$ cat src/rtl/avalon_reader_pkg.sv
// Shared types and default widths for the Avalon-MM block reader.
package avalon_reader_pkg;

  localparam int unsigned DEF_ADDR_W = 10;
  localparam int unsigned DEF_DATA_W = 32;

  typedef enum logic [1:0] {
    IDLE  = 2'd0,
    ISSUE = 2'd1,
    DRAIN = 2'd2
  } state_e;

endpackage

$ cat src/rtl/avalon_block_reader_if.sv
// Avalon-MM read-master signals plus the streaming output port of the block reader.
interface avalon_block_reader_if
  import avalon_reader_pkg::*;
#(
  parameter int unsigned ADDR_W = DEF_ADDR_W,
  parameter int unsigned DATA_W = DEF_DATA_W
);

  logic [ADDR_W-1:0]   avm_address;
  logic                avm_chipselect;
  logic                avm_read;
  logic [DATA_W/8-1:0] avm_byteenable;
  logic                avm_waitrequest;
  logic [DATA_W-1:0]   avm_readdata;
  logic [DATA_W-1:0]   out_data;
  logic                out_valid;
  logic                out_ready;

  modport master (
    output avm_address, avm_chipselect, avm_read, avm_byteenable,
    input  avm_waitrequest, avm_readdata,
    output out_data, out_valid,
    input  out_ready
  );

  modport slave (
    input  avm_address, avm_chipselect, avm_read, avm_byteenable,
    output avm_waitrequest, avm_readdata,
    input  out_data, out_valid,
    output out_ready
  );

endinterface

$ cat src/rtl/avalon_reader_fifo.sv
// Synchronous FIFO for the block reader; output word is read straight from the storage registers.
module avalon_reader_fifo #(
  parameter int unsigned DATA_W = 32,
  parameter int unsigned DEPTH  = 4
) (
  input  logic              clk,
  input  logic              reset_n,
  input  logic              push_i,
  input  logic [DATA_W-1:0] data_i,
  input  logic              pop_i,
  output logic [DATA_W-1:0] data_o,
  output logic              valid_o
);

  localparam int unsigned PTR_W = $clog2(DEPTH);
  localparam int unsigned CNT_W = PTR_W + 1;
  localparam logic [PTR_W-1:0] PTR_ONE  = PTR_W'(1);
  localparam logic [CNT_W-1:0] CNT_ONE  = CNT_W'(1);
  localparam logic [CNT_W-1:0] CNT_ZERO = CNT_W'(0);

  logic [DATA_W-1:0] mem_q [DEPTH];
  logic [PTR_W-1:0]  wr_ptr_q, wr_ptr_d;
  logic [PTR_W-1:0]  rd_ptr_q, rd_ptr_d;
  logic [CNT_W-1:0]  count_q, count_d;
  logic              do_pop_s;

  assign do_pop_s = pop_i && (count_q != CNT_ZERO);

  always_comb begin
    wr_ptr_d = wr_ptr_q;
    rd_ptr_d = rd_ptr_q;
    count_d  = count_q;
    if (push_i) begin
      wr_ptr_d = wr_ptr_q + PTR_ONE;
    end else begin
      wr_ptr_d = wr_ptr_q;
    end
    if (do_pop_s) begin
      rd_ptr_d = rd_ptr_q + PTR_ONE;
    end else begin
      rd_ptr_d = rd_ptr_q;
    end
    // Simultaneous push and pop leaves the occupancy unchanged.
    case ({push_i, do_pop_s})
      2'b10:   count_d = count_q + CNT_ONE;
      2'b01:   count_d = count_q - CNT_ONE;
      default: count_d = count_q;
    endcase
  end

  always_ff @(posedge clk or negedge reset_n) begin
    if (!reset_n) begin
      wr_ptr_q <= {PTR_W{1'b0}};
      rd_ptr_q <= {PTR_W{1'b0}};
      count_q  <= {CNT_W{1'b0}};
    end else begin
      wr_ptr_q <= wr_ptr_d;
      rd_ptr_q <= rd_ptr_d;
      count_q  <= count_d;
    end
  end

  always_ff @(posedge clk or negedge reset_n) begin
    if (!reset_n) begin
      for (int i = 0; i < int'(DEPTH); i++) begin
        mem_q[i] <= {DATA_W{1'b0}};
      end
    end else if (push_i) begin
      mem_q[wr_ptr_q] <= data_i;
    end
  end

  assign data_o  = mem_q[rd_ptr_q];
  assign valid_o = (count_q != CNT_ZERO);

endmodule

$ cat src/rtl/avalon_block_reader.sv
// Reads a block of words over Avalon-MM and streams them out in address order.
// Define AVALON_BLOCK_READER_CHECKSUM_EN to add the running output checksum port.
module avalon_block_reader
  import avalon_reader_pkg::*;
#(
  parameter int unsigned ADDR_W       = DEF_ADDR_W,
  parameter int unsigned DATA_W       = DEF_DATA_W,
  parameter int unsigned READ_LATENCY = 1,
  parameter int unsigned FIFO_DEPTH   = 4
) (
  input  logic              clk,
  input  logic              reset_n,
  input  logic              start,
  input  logic [ADDR_W-1:0] base_addr,
  input  logic [ADDR_W:0]   length,
  output logic              busy,
  output logic              done,
`ifdef AVALON_BLOCK_READER_CHECKSUM_EN
  output logic [DATA_W-1:0] checksum,
`endif
  avalon_block_reader_if.master bus
);

  localparam int unsigned LEN_W = ADDR_W + 1;
  localparam int unsigned CNT_W = $clog2(FIFO_DEPTH) + 1;
  localparam logic [CNT_W-1:0]  CNT_ONE   = CNT_W'(1);
  localparam logic [CNT_W-1:0]  CNT_ZERO  = CNT_W'(0);
  localparam logic [CNT_W-1:0]  CNT_DEPTH = CNT_W'(FIFO_DEPTH);
  localparam logic [LEN_W-1:0]  LEN_ONE   = LEN_W'(1);
  localparam logic [LEN_W-1:0]  LEN_ZERO  = LEN_W'(0);
  localparam logic [ADDR_W-1:0] ADDR_ONE  = ADDR_W'(1);

  state_e                  state_q, state_d;
  logic [ADDR_W-1:0]       addr_q, addr_d;
  logic [LEN_W-1:0]        remaining_q, remaining_d;
  // Words reserved against FIFO space: reads in flight plus words held in the FIFO.
  logic [CNT_W-1:0]        reserved_q, reserved_d;
  logic [READ_LATENCY-1:0] vld_q, vld_d;
  logic                    read_q, read_d;
  logic                    busy_q, busy_d;
  logic                    done_q, done_d;
  logic                    accept_s, pop_s, fifo_valid_s;
  logic [DATA_W-1:0]       fifo_data_s;

  assign accept_s = read_q & ~bus.avm_waitrequest;
  assign pop_s    = fifo_valid_s & bus.out_ready;

  always_comb begin
    state_d     = state_q;
    addr_d      = addr_q;
    remaining_d = remaining_q;
    reserved_d  = reserved_q;
    done_d      = 1'b0;
    vld_d       = vld_q << 1;
    vld_d[0]    = accept_s;
    case ({accept_s, pop_s})
      2'b10:   reserved_d = reserved_q + CNT_ONE;
      2'b01:   reserved_d = reserved_q - CNT_ONE;
      default: reserved_d = reserved_q;
    endcase
    if (accept_s) begin
      addr_d      = addr_q + ADDR_ONE;
      remaining_d = remaining_q - LEN_ONE;
    end else begin
      addr_d      = addr_q;
      remaining_d = remaining_q;
    end
    case (state_q)
      IDLE: begin
        if (start && (length != LEN_ZERO)) begin
          state_d     = ISSUE;
          addr_d      = base_addr;
          remaining_d = length;
        end else if (start) begin
          done_d = 1'b1;
        end else begin
          state_d = IDLE;
        end
      end
      ISSUE: begin
        if (accept_s && (remaining_q == LEN_ONE)) begin
          state_d = DRAIN;
        end else begin
          state_d = ISSUE;
        end
      end
      DRAIN: begin
        if (reserved_d == CNT_ZERO) begin
          state_d = IDLE;
          done_d  = 1'b1;
        end else begin
          state_d = DRAIN;
        end
      end
      default: state_d = IDLE;
    endcase
    // A stalled read keeps reserved constant or shrinking, so avm_read cannot drop under waitrequest.
    read_d = (state_d == ISSUE) && (reserved_d < CNT_DEPTH);
    busy_d = (state_d != IDLE);
  end

  always_ff @(posedge clk or negedge reset_n) begin
    if (!reset_n) begin
      state_q     <= IDLE;
      addr_q      <= {ADDR_W{1'b0}};
      remaining_q <= {LEN_W{1'b0}};
      reserved_q  <= {CNT_W{1'b0}};
      vld_q       <= {READ_LATENCY{1'b0}};
      read_q      <= 1'b0;
      busy_q      <= 1'b0;
      done_q      <= 1'b0;
    end else begin
      state_q     <= state_d;
      addr_q      <= addr_d;
      remaining_q <= remaining_d;
      reserved_q  <= reserved_d;
      vld_q       <= vld_d;
      read_q      <= read_d;
      busy_q      <= busy_d;
      done_q      <= done_d;
    end
  end

  avalon_reader_fifo #(
    .DATA_W (DATA_W),
    .DEPTH  (FIFO_DEPTH)
  ) u_fifo (
    .clk     (clk),
    .reset_n (reset_n),
    .push_i  (vld_q[READ_LATENCY-1]),
    .data_i  (bus.avm_readdata),
    .pop_i   (pop_s),
    .data_o  (fifo_data_s),
    .valid_o (fifo_valid_s)
  );

`ifdef AVALON_BLOCK_READER_CHECKSUM_EN
  logic [DATA_W-1:0] sum_q, sum_d;

  always_comb begin
    sum_d = sum_q;
    if ((state_q == IDLE) && start) begin
      sum_d = {DATA_W{1'b0}};
    end else if (pop_s) begin
      sum_d = sum_q + fifo_data_s;
    end else begin
      sum_d = sum_q;
    end
  end

  always_ff @(posedge clk or negedge reset_n) begin
    if (!reset_n) begin
      sum_q <= {DATA_W{1'b0}};
    end else begin
      sum_q <= sum_d;
    end
  end

  assign checksum = sum_q;
`endif

  assign busy               = busy_q;
  assign done               = done_q;
  assign bus.avm_address    = addr_q;
  assign bus.avm_read       = read_q;
  assign bus.avm_chipselect = read_q;
  assign bus.avm_byteenable = {(DATA_W/8){1'b1}};
  assign bus.out_data       = fifo_data_s;
  assign bus.out_valid      = fifo_valid_s;

endmodule

$ cat src/flat_wrapper.sv
// flat-port wrapper written by rule: the top's interface ports become plain ports
module avalon_block_reader_flat import avalon_reader_pkg::*;
#(
  parameter int unsigned ADDR_W       = DEF_ADDR_W,
  parameter int unsigned DATA_W       = DEF_DATA_W,
  parameter int unsigned READ_LATENCY = 1,
  parameter int unsigned FIFO_DEPTH   = 4
)
  (clk, reset_n, start, base_addr, length, busy, done, bus_avm_address, bus_avm_chipselect, bus_avm_read, bus_avm_byteenable, bus_avm_waitrequest, bus_avm_readdata, bus_out_data, bus_out_valid, bus_out_ready);
  avalon_block_reader_if #(.ADDR_W(ADDR_W), .DATA_W(DATA_W)) bus_i ();
  input  logic clk;
  input  logic reset_n;
  input  logic start;
  input  logic [ADDR_W-1:0] base_addr;
  input  logic [ADDR_W:0] length;
  output logic busy;
  output logic done;
  output wire logic [$bits(bus_i.avm_address)-1:0] bus_avm_address;
  output wire logic [$bits(bus_i.avm_chipselect)-1:0] bus_avm_chipselect;
  output wire logic [$bits(bus_i.avm_read)-1:0] bus_avm_read;
  output wire logic [$bits(bus_i.avm_byteenable)-1:0] bus_avm_byteenable;
  input wire logic [$bits(bus_i.avm_waitrequest)-1:0] bus_avm_waitrequest;
  input wire logic [$bits(bus_i.avm_readdata)-1:0] bus_avm_readdata;
  output wire logic [$bits(bus_i.out_data)-1:0] bus_out_data;
  output wire logic [$bits(bus_i.out_valid)-1:0] bus_out_valid;
  input wire logic [$bits(bus_i.out_ready)-1:0] bus_out_ready;
  assign bus_avm_address = bus_i.avm_address;
  assign bus_avm_chipselect = bus_i.avm_chipselect;
  assign bus_avm_read = bus_i.avm_read;
  assign bus_avm_byteenable = bus_i.avm_byteenable;
  assign bus_i.avm_waitrequest = bus_avm_waitrequest;
  assign bus_i.avm_readdata = bus_avm_readdata;
  assign bus_out_data = bus_i.out_data;
  assign bus_out_valid = bus_i.out_valid;
  assign bus_i.out_ready = bus_out_ready;
  avalon_block_reader #(.ADDR_W(ADDR_W), .DATA_W(DATA_W), .READ_LATENCY(READ_LATENCY), .FIFO_DEPTH(FIFO_DEPTH)) u_core (.clk(clk), .reset_n(reset_n), .start(start), .base_addr(base_addr), .length(length), .busy(busy), .done(done), .bus(bus_i));
endmodule
$ cat config.mk
export PLATFORM = asap7
export DESIGN_NAME = avalon_block_reader_flat
export DESIGN_NICKNAME = d
export VERILOG_FILES = /design/src/rtl/avalon_reader_pkg.sv /design/src/rtl/avalon_block_reader_if.sv /design/src/rtl/avalon_reader_fifo.sv /design/src/rtl/avalon_block_reader.sv /design/src/flat_wrapper.sv
export SDC_FILE = /design/constraint.sdc
export NUM_CORES = 1
export LEC_CHECK = 0
export BUFFER_PORTS_ARGS = -buffer_cell BUFx3_ASAP7_75t_R
export CAP_MARGIN = 25
export CELL_PAD_IN_SITES_DETAIL_PLACEMENT = 1
export CELL_PAD_IN_SITES_GLOBAL_PLACEMENT = 2
export CORE_UTILIZATION = 40
export CORNER = BC
export CTS_CLUSTER_SIZE = 10
export DETAILED_ROUTE_END_ITERATION = 6
export PLACE_DENSITY_LB_ADDON = 0.1
export SLEW_MARGIN = 15
export SYNTH_ARGS = -nofsm -noshare
export SYNTH_HDL_FRONTEND = slang
export SYNTH_SLANG_ARGS = --single-unit
$ cat constraint.sdc
# times in ps, capacitances in fF
create_clock -name clk -period 244 [get_ports clk]
set_input_delay 12.2 -clock clk [delete_from_list [all_inputs] [get_ports clk]]
set_output_delay 12.2 -clock clk [all_outputs]
set_load 1 [all_outputs]
==> reports/summary.json, run 1 <==
{
  "detailedRoute.firstPassIterationCount": 3,
  "cts_made_buffers": 17,
  "synth_cell_types": 33,
  "yosysSeqAreaShare_pct": 50.3,
  "layout_cells_excl_fill": 1533,
  "cts.reportedPaths.clkPinSlew_ps": 17,
  "commonest_non_fill_non_tap_cell_in_the_layout": "BUFx2_ASAP7_75t_R",
  "setup_slack_ps": 4.13,
  "tightest_slew_ps": 154,
  "avgRoutedWirePerCell_um": 1.87,
  "fp.dieH_um": 19.6,
  "final_antenna_net_count": 0,
  "globalRouteTotalUtil_pct": 9.19,
  "critPathMaxFanout": 32,
  "die_area_um2": 386,
  "grt_max_degree": 71,
  "worst_hold_path_type": "primary input to flop",
  "initial_core_util_pct": 40.3,
  "grt_first_pass_wirelength_mm": 4.56,
  "average_cell_area_after_synthesis_um2": 0.142,
  "crit_chain": "BUFx6f, BUFx6f, NAND2x1, OA211x2, AO21x1, BUFx3",
  "detailed_place.area_um2": 143,
  "worst_path_buffer_plus_inverter_count": 3,
  "flow.area_growth_from_synthesis_pct": 35.5,
  "final_design_area_no_fill_um2": 169,
  "dp_worst_setup_slack_ps": 9.68,
  "synth_area_um2": 124,
  "rows": 65,
  "die-width_um": 19.6,
  "cap_violations": 0,
  "slowest_delay_ps": 44,
  "clockRootBuffer": "BUFx4_ASAP7_75t_R",
  "tritoncts_num_sinks": 165,
  "holdWs_ps": 1.91,
  "hold_violations": 0,
  "num_antenna_cells": 0,
  "path_common_cell": "BUFx6f_ASAP7_75t_R",
  "yosys_warnings": 1,
  "finalSetupViolCount": 0,
  "dr_wl_m4_um": 157,
  "clock_tree_from_tritoncts": "built",
  "grt_pass1_vias": 9279,
  "gp_congestion": 0.519,
  "synthCells": 878,
  "grt_setup_unrepaired": "true",
  "worst_setup_path_end_kind": "output port",
  "route.detailed.drc": 0,
  "final_critical_path_share_of_the_clock_period_pct": 98.3,
  "critPathKind": "flop to output port",
  "m3WireLength_mm": 1.49,
  "overall_routed_net_length_mm": 2.86,
  "cp_data_required_time_ps": 232,
  "timing.critical_path.max_delay_family": "buffers and inverters",
  "crit_arrival_ps": 228,
  "grt_overflow_total": 0,
  "dpl.hpwl_mm": 1.67,
  "dp_cells": 1244,
  "drive_above_1_share_pct": 36.8,
  "outcome": "finished clean",
  "dr.first_iter.drc_count": 185,
  "detail_route.vias_per_cell": 6.17,
  "p_leak_nw": 83.0,
  "fmax_mhz": 4170,
  "slew_headroom_pct": 51.9,
  "final_period_minus_worst_setup_slack_ps": 240,
  "clock-skew-final_ps": 4.85,
  "timing.critical_path.slowest_stage_cell": "DFFASRHQNx1_ASAP7_75t_R",
  "ctsLongestPathBuffers": 2,
  "ioPinCount": 109,
  "coreArea_um2": 309,
  "synth_seq_cells": 165,
  "peak_supply_drop_mv": 9.80,
  "port_buffers": 104,
  "routed-via-count": 9466,
  "post_synth_main_area_contributors": "DFFASRHQNx1_ASAP7_75t_R (50%), AO21x1_ASAP7_75t_R (15%), NOR2x1_ASAP7_75t_R (12%)",
  "slew_viol_final": 0,
  "power_per_cell_area_nw_per_um2": 36200,
  "post-synth-top-area-cell": "DFFASRHQNx1_ASAP7_75t_R",
  "worstSetupStartpointType": "flop",
  "clkLatencyLatePin_ps": 65,
  "final_cell_mix": "BUFx2_ASAP7_75t_R (254), AO21x1_ASAP7_75t_R (209), TIEHIx1_ASAP7_75t_R (169), DFFASRHQNx1_ASAP7_75t_R (165), NOR2x1_ASAP7_75t_R (164)",
  "wl_m2_mm": 1.14,
  "fraction_of_synthesized_cell_area_taken_by_the_top_area_cell_type_pct": 50.3,
  "final_net_count": 1449,
  "ctsHtreeMaxLevel": 4
}
## routing by layer
metal / vias up / part of all wire, % / track usage, %
M2: 5362 / 40 / 20.2
M6: 0 / 0 / 0
M5: 0 / 2.4 / 2.17
M3: 312 / 52 / 19.9
M7: - / 0 / 0
M4: 69 / 5.5 / 2.30
M1: 3723 / - / -
## repair_timing
item,CTS,global route
endpoints found under the setup margin,31,8
cloned,0,1
gates resized for setup,3,10
setup buffers,2,0
endpoints found under the hold margin,324,4
hold buffers,251,3
pin swaps,0,2
## stage by stage
step / setup TNS, ps / total power, mW / utilization [%]
floorplan: 0 / 4.28 / -
CTS: 0 / 6.09 / 54.3
detailed placement: 0 / 4.91 / 46.4
finish: 0 / 6.09 / 54.6
global route: -2.39 / 6.33 / 54.6
global placement: 0 / 4.89 / 46.4
## area by class of cell
| cell class | count | area (um^2) |
|---|---|---|
| Fill cell | 2283 | 140 |
| Sequential cell | 165 | 62.5 |
| Multi-Input combinational cell | 563 | 53.5 |
| Timing Repair Buffer | 386 | 31.4 |
| Tie cell | 169 | 7.39 |
| Inverter | 88 | 3.88 |
| Tap cell | 130 | 3.79 |
| Clock buffer | 18 | 3.54 |
| Clock inverter | 14 | 2.42 |
## Yosys cell counts
cell type,instances
AO21x1_ASAP7_75t_R,209
DFFASRHQNx1_ASAP7_75t_R,165
NOR2x1_ASAP7_75t_R,164
INVx1_ASAP7_75t_R,88
BUFx2_ASAP7_75t_R,57
NAND2x1_ASAP7_75t_R,42
OA211x2_ASAP7_75t_R,33
XNOR2x2_ASAP7_75t_R,19
AND2x2_ASAP7_75t_R,16
AND3x1_ASAP7_75t_R,16
OA21x2_ASAP7_75t_R,10
OR3x1_ASAP7_75t_R,10
OR4x1_ASAP7_75t_R,9
AND4x1_ASAP7_75t_R,4
AND5x1_ASAP7_75t_R,4
OR2x2_ASAP7_75t_R,4
XOR2x2_ASAP7_75t_R,4
AO32x1_ASAP7_75t_R,3
OAI21x1_ASAP7_75t_R,3
AOI21x1_ASAP7_75t_R,2
BUFx3_ASAP7_75t_R,2
BUFx6f_ASAP7_75t_R,2
NAND2x2_ASAP7_75t_R,2
AO221x1_ASAP7_75t_R,1
FAx1_ASAP7_75t_R,1
NAND3x1_ASAP7_75t_R,1
NAND3x2_ASAP7_75t_R,1
NOR2x2_ASAP7_75t_R,1
OA22x2_ASAP7_75t_R,1
OAI22x1_ASAP7_75t_R,1
OR3x2_ASAP7_75t_R,1
OR5x1_ASAP7_75t_R,1
TIEHIx1_ASAP7_75t_R,1
## power by group
group	total [mW]	switching, mW	internal [mW]
Sequential	2.07	0.423	1.65
Combinational	3.13	1.31	1.82
Clock	0.894	0.446	0.448
Total	6.09	2.18	3.92
## flip-flops by register name (all words and copies together) (netlist names)
| name | count |
|---|---|
| u_core.busy | 1 |
| u_core.u_fifo.wr_ptr_q | 2 |
| u_core.u_fifo.count_q | 3 |
| u_core.bus.avm_chipselect | 1 |
| u_core.done | 1 |
| u_core.reserved_q | 3 |
| u_core.u_fifo.rd_ptr_q | 2 |
| u_core.bus.avm_address | 10 |
| u_core.vld_q | 1 |
| u_core.state_q | 2 |
| u_core.u_fifo.mem_q | 128 |
| u_core.remaining_q | 11 |
## worst paths after layout
path / from / to / slack (ps) / cells after the start
max: u_core.u_fifo.rd_ptr_q[0] / bus_out_data[16] / 4 / 6
min reg2reg: u_core.u_fifo.mem_q[83] / u_core.u_fifo.mem_q[83] / 50 / 2
min in group asynchronous: reset_n / u_core.u_fifo.mem_q[4] / 10 / 6
max reg2reg: u_core.u_fifo.count_q[1] / u_core.state_q[1] / 5 / 7
max in group asynchronous: reset_n / u_core.u_fifo.mem_q[94] / 123 / 7
min: bus_out_ready / u_core.u_fifo.rd_ptr_q[1] / 2 / 5
## cells by family (layout without fill, tap and decap cells)
kind of cell / Yosys count / after routing / share of synthesized area (%)
compound gates: 263 / 263 / 19.7
other cells: 1 / 169 / 0.0352
buf+inv: 149 / 506 / 6.81
xor+xnor: 23 / 23 / 2.96
flops: 165 / 165 / 50.3
simple gates: 276 / 276 / 20.0
fa+ha+maj: 1 / 1 / 0.164
## tightest hold or removal path, delay by kind of cell
kind / cells / cell delay, ps
buf+inv: 2 / 24
xor+xnor: 1 / 17
simple gates: 2 / 24
No activity file was read; power rests on OpenSTA's default activity.
==> run 2, diff against run 1 <==
Settings changed: REMOVE_ABC_BUFFERS set to 1.
==> run 2 against run 1 <==
  * The run now ends with negative setup slack unresolved
  * Sequential cell count is the same
  * Final cell count shrank 0.39%
  * Die area is the same
  * Via count grew 1.8%
  * Combinational power grew 3%
  * Sequential share of layout area grew 0.084 points
  * Register-to-register slack gained 2 ps
  * Clock skew shrank 0.084 ps
  * Maximum frequency shrank 4.6%
  * Setup slack lost 12 ps
  * Count of clock-buffer cells in the layout grew 9
  * Design area shrank 0.22%
  * Critical path type unchanged
  * Largest cell class unchanged
  * Largest power group unchanged
==> reports/summary.json, run 2 (synthesis gave the netlist of run 1 again) <==
{
  "globalRouteTotalUtil": {"value": 9.50, "unit": "%", "change": "+0.31 points"},
  "grt_setup_unrepaired": "true",
  "worst_setup_path_end_kind": "output port",
  "clock-skew-final": {"value": 4.77, "unit": "ps", "change": "-0.0841 ps"},
  "fin_util": {"value": 54.4, "unit": "%", "change": "-0.12 points"},
  "final_antenna_net_count": {"value": 0, "change": "unchanged"},
  "r2r_cells": {"value": 8, "change": "+1"},
  "cp_data_required_time": {"value": 232, "unit": "ps", "change": "about the same"},
  "ctsHtreeMaxLevel": {"value": 4, "change": "unchanged"},
  "gp_congestion": {"value": 0.522, "change": "+0.44%"},
  "largest_register_ffs": {"value": 128, "change": "unchanged"},
  "peak_supply_drop": {"value": 6.98, "unit": "mV", "change": "-29%"},
  "cp-endpoint": "bus_out_data[6]",
  "final_critical_path_share_of_the_clock_period": {"value": 103, "unit": "%", "change": "+4.7 points"},
  "power_switching": {"value": 2.16, "unit": "mW", "change": "-0.82%"},
  "violations": "negative setup slack",
  "crit_chain": "BUFx10, NAND2x1, OA211x2, AO21x1, BUFx3",
  "slowest_delay": {"value": 59, "unit": "ps", "change": "+15 ps"},
  "final_net_count": {"value": 1443, "change": "-0.41%"},
  "num_antenna_cells": {"value": 0, "change": "unchanged"},
  "fmax": {"value": 3980, "unit": "MHz", "change": "-4.6%"},
  "final_period_minus_worst_setup_slack": {"value": 251, "unit": "ps", "change": "+11.5 ps"},
  "die_area": {"value": 386, "unit": "um^2", "change": "unchanged"},
  "worst_setup_path_startpoint": "u_core.u_fifo.rd_ptr_q[0]",
  "power.share.switching": {"value": 34.5, "unit": "%", "change": "-1.2 points"},
  "largest-register": "u_core.u_fifo.mem_q",
  "port_buffers": {"value": 104, "change": "unchanged"},
  "crit_arrival": {"value": 239, "unit": "ps", "change": "+12 ps"},
  "drive_above_1_share": {"value": 36.6, "unit": "%", "change": "-0.20 points"},
  "die-width": {"value": 19.6, "unit": "um", "change": "unchanged"},
  "finalSetupViolCount": {"value": 19, "change": "+19"},
  "grt_max_degree": {"value": 45, "change": "-37%"},
  "fp.dieH": {"value": 19.6, "unit": "um", "change": "unchanged"},
  "power_per_cell_area": {"value": 37200, "unit": "nW/um^2", "change": "+3.0%"},
  "p_leak": {"value": 83.9, "unit": "nW", "change": "+1.0%"},
  "dpl.hpwl": {"value": 1.63, "unit": "mm", "change": "-2.4%"},
  "worst_hold_path_type": "primary input to async pin",
  "rows": {"value": 65, "change": "unchanged"},
  "tritoncts_num_sinks": {"value": 165, "change": "unchanged"},
  "route.detailed.drc": {"value": 0, "change": "unchanged"},
  "avgRoutedWirePerCell": {"value": 1.95, "unit": "um", "change": "+4.7%"},
  "flow.area_growth_from_synthesis_pct": 35.2,
  "tightest_slew": {"value": 133, "unit": "ps", "change": "-20.7 ps"},
  "initial_core_util": {"value": 40.3, "unit": "%", "change": "unchanged"},
  "cts_made_buffers": {"value": 17, "change": "unchanged"},
  "coreArea": {"value": 309, "unit": "um^2", "change": "unchanged"},
  "setup_slack": {"value": -7.42, "unit": "ps", "change": "-11.5 ps"},
  "critPathKind": "flop to output port",
  "detailedRoute.firstPassIterationCount": {"value": 4, "change": "+1"},
  "grt_pass1_vias": {"value": 9695, "change": "+4.5%"},
  "grt_overflow_total": {"value": 0, "change": "unchanged"},
  "share_comb_of_total_power": {"value": 51.5, "unit": "%", "change": "+0.2 points"},
  "ctsLongestPathBuffers": {"value": 2, "change": "unchanged"},
  "clock_power_share": {"value": 15.3, "unit": "%", "change": "+0.6 points"},
  "routed-via-count": {"value": 9635, "change": "+1.8%"},
  "outcome": "finished with violations",
  "slew_headroom": {"value": 58.3, "unit": "%", "change": "+6.5 points"},
  "ioPinCount": {"value": 109, "change": "unchanged"},
  "hold_violations": {"value": 0, "change": "unchanged"},
  "cts.reportedPaths.clkPinSlew": {"value": 14, "unit": "ps", "change": "-3 ps"},
  "cell_internal_pwr": {"value": 4.10, "unit": "mW", "change": "+4.7%"},
  "clock_tree_from_tritoncts": "built",
  "clockRootBuffer": "BUFx4_ASAP7_75t_R",
  "grt_first_pass_wirelength": {"value": 4.73, "unit": "mm", "change": "+3.7%"},
  "dr.first_iter.drc_count": {"value": 194, "change": "+4.9%"},
  "final_cell_mix": "BUFx2_ASAP7_75t_R (249), AO21x1_ASAP7_75t_R (209), TIEHIx1_ASAP7_75t_R (169), DFFASRHQNx1_ASAP7_75t_R (165), NOR2x1_ASAP7_75t_R (164)",
  "seq_power_share": {"value": 33.2, "unit": "%", "change": "-0.8 points"},
  "worstSetupStartpointType": "flop",
  "timing.critical_path.depth": {"value": 5, "change": "-1"},
  "reg2reg_from": "u_core.u_fifo.count_q[1]",
  "post-layout-total-power": {"value": 6.26, "unit": "mW", "change": "+2.7%"},
  "commonest_non_fill_non_tap_cell_in_the_layout": "BUFx2_ASAP7_75t_R",
  "cap_violations": {"value": 0, "change": "unchanged"},
  "timing.critical_path.max_delay_family": "flip-flops",
  "regToRegEndpoint": "u_core.state_q[1]",
  "setup.reg_to_reg.worst_slack": {"value": 7, "unit": "ps", "change": "+2 ps"},
  "critPathMaxFanout": {"value": 42, "change": "+31%"},
  "clkLatencyLatePin": {"value": 64, "unit": "ps", "change": "about the same"},
  "slew_viol_final": {"value": 0, "change": "unchanged"},
  "worst_path_buffer_plus_inverter_count": {"value": 2, "change": "-1"},
  "overall_routed_net_length": {"value": 2.99, "unit": "mm", "change": "+4.3%"},
  "timing.critical_path.slowest_stage_cell": "DFFASRHQNx1_ASAP7_75t_R",
  "detail_route.vias_per_cell": {"value": 6.31, "change": "+2.2%"},
  "layout.filler_cells": {"value": 2297, "change": "+0.61%"}
}
==> run 2: cell count changes in the layout (fill, tap and decap cells not counted), moves of 4 or more <==
cell / change
BUFx6f_ASAP7_75t_R: -4
INVx5_ASAP7_75t_R: -5
BUFx2_ASAP7_75t_R: -5
BUFx10_ASAP7_75t_R: +4
CKINVDCx5p33_ASAP7_75t_R: -5
==> run 2: through the flow <==
step | cells | setup WS, ps | TNS (ps) | instance area [um^2] | hold WS, ps
4_1_cts | 1523 | 0.196 | 0 | 167 | 0.0657
5_1_grt | 1527 | -14.3 | -280 | 168 | 0.857
2_1_floorplan | 985 | -184 | -13605 | 127 | -4.70
3_3_place_gp | 1241 | 14.7 | 0 | 143 | 26.1
3_5_place_dp | 1241 | 10.8 | 0 | 143 | 26.2
6_report | 1527 | -7.42 | -63.8 | 168 | 1.38
==> run 2: how the worst min path moves through the flow <==
stage	from	end	slack, ps
2_1_floorplan	reset_n	u_core.bus.avm_address[0]	-5
3_3_place_gp	base_addr[1]	u_core.bus.avm_address[1]	26
3_5_place_dp	base_addr[1]	u_core.bus.avm_address[1]	26
4_1_cts	bus_avm_readdata[19]	u_core.u_fifo.mem_q[51]	0.07
5_1_grt	bus_avm_readdata[25]	u_core.u_fifo.mem_q[25]	0.9
6_report	reset_n	u_core.u_fifo.mem_q[120]	1
==> run 2: area by class of cell <==
| cell class | instances | area [um^2] | share of cell area, % |
|---|---|---|---|
| Inverter | 88 | 3.85 | 2.29 |
| Timing Repair Buffer | 380 | 31.6 | 18.8 |
| Clock buffer | 27 | 4.99 | 2.96 |
| Tap cell | 130 | 3.79 | 2.25 |
| Sequential cell | 165 | 62.5 | 37.2 |
| Tie cell | 169 | 7.39 | 4.40 |
| Multi-Input combinational cell | 563 | 53.7 | 31.9 |
| Clock inverter | 5 | 0.408 | 0.243 |
==> run 2: power groups by stage <==
stage / Clock, mW / Sequential, mW / Combinational (mW)
final: 0.959 / 2.08 / 3.22
after global routing: 0.997 / 2.11 / 3.38
after CTS: 0.972 / 2.08 / 3.14
after detailed placement: 0 / 2.09 / 2.81
after global placement: 0 / 2.09 / 2.79
after floorplan: 0 / 2.17 / 2.02
==> run 2: routing by layer <==
layer	routed length, um	global-route usage (%)	up-vias
M1	-	-	3711
M2	1180	21.2	5452
M3	1530	20.5	409
M4	210	2.44	63
M5	64	1.99	0
M6	0	0	0
M7	0	0	-
==> run 2: worst register-to-register path, delay by kind of cell, from the launching register on <==
kind / cells / stage delay [ps]
AOI/OAI and AO/OA: 2 / 53
xor gates and xnor gates: 1 / 32
adders and majority gates: 1 / 23
DFF: 1 / 56
and+or+nand+nor: 4 / 68
==> run 2: timing repair <==
action,in CTS,in global routing
endpoints found under the hold margin,194,0
cloned,3,3
endpoints found under the setup margin,28,31
setup buffers,1,1
hold buffers,246,0
gates resized for setup,4,9
pin swaps,0,4
==> run 3, diff against run 2 <==
Settings changed: HOLD_SLACK_MARGIN set to 15.0, MAX_ROUTING_LAYER set to M5.
==> run 3 against run 2 <==
  * The flow now finishes without violations
  * Non-clock buffer count increased by 73
  * Core utilization is 1.9 points higher
  * Routed wire length grew 6.3%
  * Clock skew shrank 0.57 ps
  * Combinational power is 3% higher
  * Global-route usage increased by 2.6 points
  * Die area unchanged
  * Count of clock-buffer cells in the layout decreased by 4
  * Final cell count grew 4.8%
  * Design area grew 3.5%
  * Setup slack better by 12 ps
  * Largest cell class unchanged
  * Highest routed layer unchanged
==> reports/summary.json, run 3 (synthesis gave the netlist of run 1 again) <==
{
  "initial_core_util": {"value": 40.3, "unit": "%", "change": "unchanged"},
  "clock_tree_from_tritoncts": "built",
  "finalSetupViolCount": {"value": 0, "change": "-19"},
  "cts_made_buffers": {"value": 17, "change": "unchanged"},
  "slew_headroom": {"value": 65.9, "unit": "%", "change": "+7.6 points"},
  "die-width": {"value": 19.6, "unit": "um", "change": "unchanged"},
  "final_net_count": {"value": 1516, "change": "+5.1%"},
  "path_common_cell": "BUFx6f_ASAP7_75t_R",
  "clkLatencyLatePin": {"value": 64, "unit": "ps", "change": "about the same"},
  "flow.area_growth_from_synthesis_pct": 39.9,
  "avgRoutedWirePerCell": {"value": 1.98, "unit": "um", "change": "+1.4%"},
  "holdWs": {"value": 19.5, "unit": "ps", "change": "+18.1 ps"},
  "outcome": "finished clean",
  "die_area": {"value": 386, "unit": "um^2", "change": "unchanged"},
  "p_leak": {"value": 87.8, "unit": "nW", "change": "+4.7%"},
  "port_buffers": {"value": 104, "change": "unchanged"},
  "crit_arrival": {"value": 227, "unit": "ps", "change": "-12 ps"},
  "ctsHtreeMaxLevel": {"value": 4, "change": "unchanged"},
  "peak_supply_drop": {"value": 7.37, "unit": "mV", "change": "+5.5%"},
  "crit_chain": "BUFx6f, BUFx6f, BUFx16f, NAND2x1, OA211x2, AO21x1, BUFx3",
  "drive_above_1_share": {"value": 40.1, "unit": "%", "change": "+3.5 points"},
  "grt_setup_unrepaired": "true",
  "ctsLongestPathBuffers": {"value": 2, "change": "unchanged"},
  "fp.dieH": {"value": 19.6, "unit": "um", "change": "unchanged"},
  "dpl.hpwl": {"value": 1.63, "unit": "mm", "change": "-0.46%"},
  "tritoncts_num_sinks": {"value": 165, "change": "unchanged"},
  "detail_route.vias_per_cell": {"value": 6.16, "change": "-2.4%"},
  "gp_congestion": {"value": 0.552, "change": "+5.9%"},
  "tightest_slew": {"value": 109, "unit": "ps", "change": "-24.3 ps"},
  "fmax": {"value": 4190, "unit": "MHz", "change": "+5.2%"},
  "coreArea": {"value": 309, "unit": "um^2", "change": "unchanged"},
  "critPathKind": "flop to output port",
  "cp_data_required_time": {"value": 232, "unit": "ps", "change": "about the same"},
  "num_antenna_cells": {"value": 0, "change": "unchanged"},
  "globalRouteTotalUtil": {"value": 12.1, "unit": "%", "change": "+2.6 points"},
  "setup.reg_to_reg.worst_slack": {"value": 6, "unit": "ps", "change": "about the same"},
  "clockRootBuffer": "BUFx4_ASAP7_75t_R",
  "dr_wl_m4": {"value": 206, "unit": "um", "change": "-1.9%"},
  "largest-register": "u_core.u_fifo.mem_q",
  "m3WireLength": {"value": 1.66, "unit": "mm", "change": "+8.5%"},
  "critPathMaxFanout": {"value": 6, "change": "-86%"},
  "worst_setup_path_end_kind": "output port",
  "largest_register_ffs": {"value": 128, "change": "unchanged"},
  "grt_max_degree": {"value": 45, "change": "unchanged"},
  "slew_viol_final": {"value": 0, "change": "unchanged"},
  "final_design_area_no_fill": {"value": 174, "unit": "um^2", "change": "+3.5%"},
  "fin_util": {"value": 56.3, "unit": "%", "change": "+1.9 points"},
  "final_critical_path_share_of_the_clock_period": {"value": 97.9, "unit": "%", "change": "-5.1 points"},
  "clock-skew-final": {"value": 4.20, "unit": "ps", "change": "-0.566 ps"},
  "worst_hold_path_type": "primary input to flop",
  "final.setup.tns": {"value": 0, "unit": "ps", "change": "+63.8 ps"},
  "commonest_non_fill_non_tap_cell_in_the_layout": "BUFx2_ASAP7_75t_R",
  "detailed_place.area": {"value": 143, "unit": "um^2", "change": "unchanged"},
  "timing.critical_path.slowest_stage_cell": "DFFASRHQNx1_ASAP7_75t_R",
  "grt_first_pass_wirelength": {"value": 4.64, "unit": "mm", "change": "-2.0%"},
  "power_per_cell_area": {"value": 36500, "unit": "nW/um^2", "change": "-2.1%"},
  "final_cell_mix": "BUFx2_ASAP7_75t_R (316), AO21x1_ASAP7_75t_R (209), TIEHIx1_ASAP7_75t_R (169), DFFASRHQNx1_ASAP7_75t_R (165), NOR2x1_ASAP7_75t_R (164)",
  "grt_pass1_vias": {"value": 9568, "change": "-1.3%"},
  "final_antenna_net_count": {"value": 0, "change": "unchanged"},
  "detailedRoute.firstPassIterationCount": {"value": 4, "change": "unchanged"},
  "rows": {"value": 65, "change": "unchanged"},
  "ioPinCount": {"value": 109, "change": "unchanged"},
  "dr.first_iter.drc_count": {"value": 271, "change": "+40%"},
  "routed-via-count": {"value": 9855, "change": "+2.3%"},
  "grt_overflow_total": {"value": 0, "change": "unchanged"},
  "cap_violations": {"value": 0, "change": "unchanged"},
  "worstSetupStartpointType": "flop",
  "wl_m2": {"value": 1.23, "unit": "mm", "change": "+4.6%"},
  "route.detailed.drc": {"value": 0, "change": "unchanged"},
  "slowest_delay": {"value": 44, "unit": "ps", "change": "-16 ps"},
  "cts.reportedPaths.clkPinSlew": {"value": 14, "unit": "ps", "change": "about the same"},
  "post-layout-total-power": {"value": 6.34, "unit": "mW", "change": "+1.3%"},
  "final_period_minus_worst_setup_slack": {"value": 239, "unit": "ps", "change": "-12.5 ps"},
  "hold_violations": {"value": 0, "change": "unchanged"},
  "overall_routed_net_length": {"value": 3.17, "unit": "mm", "change": "+6.3%"}
}
## run 3: path summary, 6_finish.rpt
check,from,to,cells past startpoint
min in group asynchronous,reset_n,u_core.u_fifo.mem_q[74],6
min,base_addr[3],u_core.bus.avm_address[3],7
max in group asynchronous,reset_n,u_core.u_fifo.mem_q[64],7
max reg2reg,u_core.u_fifo.count_q[1],u_core.state_q[1],8
min reg2reg,u_core.u_fifo.mem_q[83],u_core.u_fifo.mem_q[83],2
max,u_core.u_fifo.rd_ptr_q[0],bus_out_data[21],7
## run 3: worst max-delay path, delay by kind of cell, from the launching register on
kind | cells | cell delay, ps
buffers and inverters | 4 | 64
DFF | 1 | 44
AOI/OAI and AO/OA | 2 | 44
and+or+nand+nor | 1 | 6
## run 3: report_power, final
part,switching (mW),leakage [nW],internal [mW],total [mW]
sequential,0.433,18.7,1.65,2.08
combinational,1.38,64.3,1.94,3.32
clock,0.410,4.83,0.534,0.944
total,2.22,87.8,4.12,6.34
## run 3: final cells by class
type | instances | area (um^2)
tap | 130 | 3.79
clock buffer | 23 | 4.49
multi-input combinational | 563 | 53.9
clock inverter | 9 | 0.787
fill | 2359 | 135
sequential | 165 | 62.5
timing repair buffer | 453 | 37.2
inverter | 88 | 3.85
tie | 169 | 7.39
## run 3: routing by layer
metal,up-vias,global-route usage [%],part of all wire [%]
M7,-,-,0
M6,0,-,0
M4,76,2.41,6.5
M2,5514,20.7,39
M5,0,2.10,2.2
M3,408,19.9,52
M1,3857,-,-
## run 3: what timing repair did
item	CTS	global route
endpoints found under the setup margin	29	31
gates cloned	2	6
hold buffers	256	59
resized for setup	4	13
hold endpoints to repair	327	42
setup buffers	2	3
pin swaps	0	10
## run 3: metrics by stage
stage,setup slack (ps),cells
floorplan,-184,985
detailed placement,10.3,1241
global placement,14.6,1241
finish,5.06,1600
CTS,2.05,1533
global route,-2.21,1600
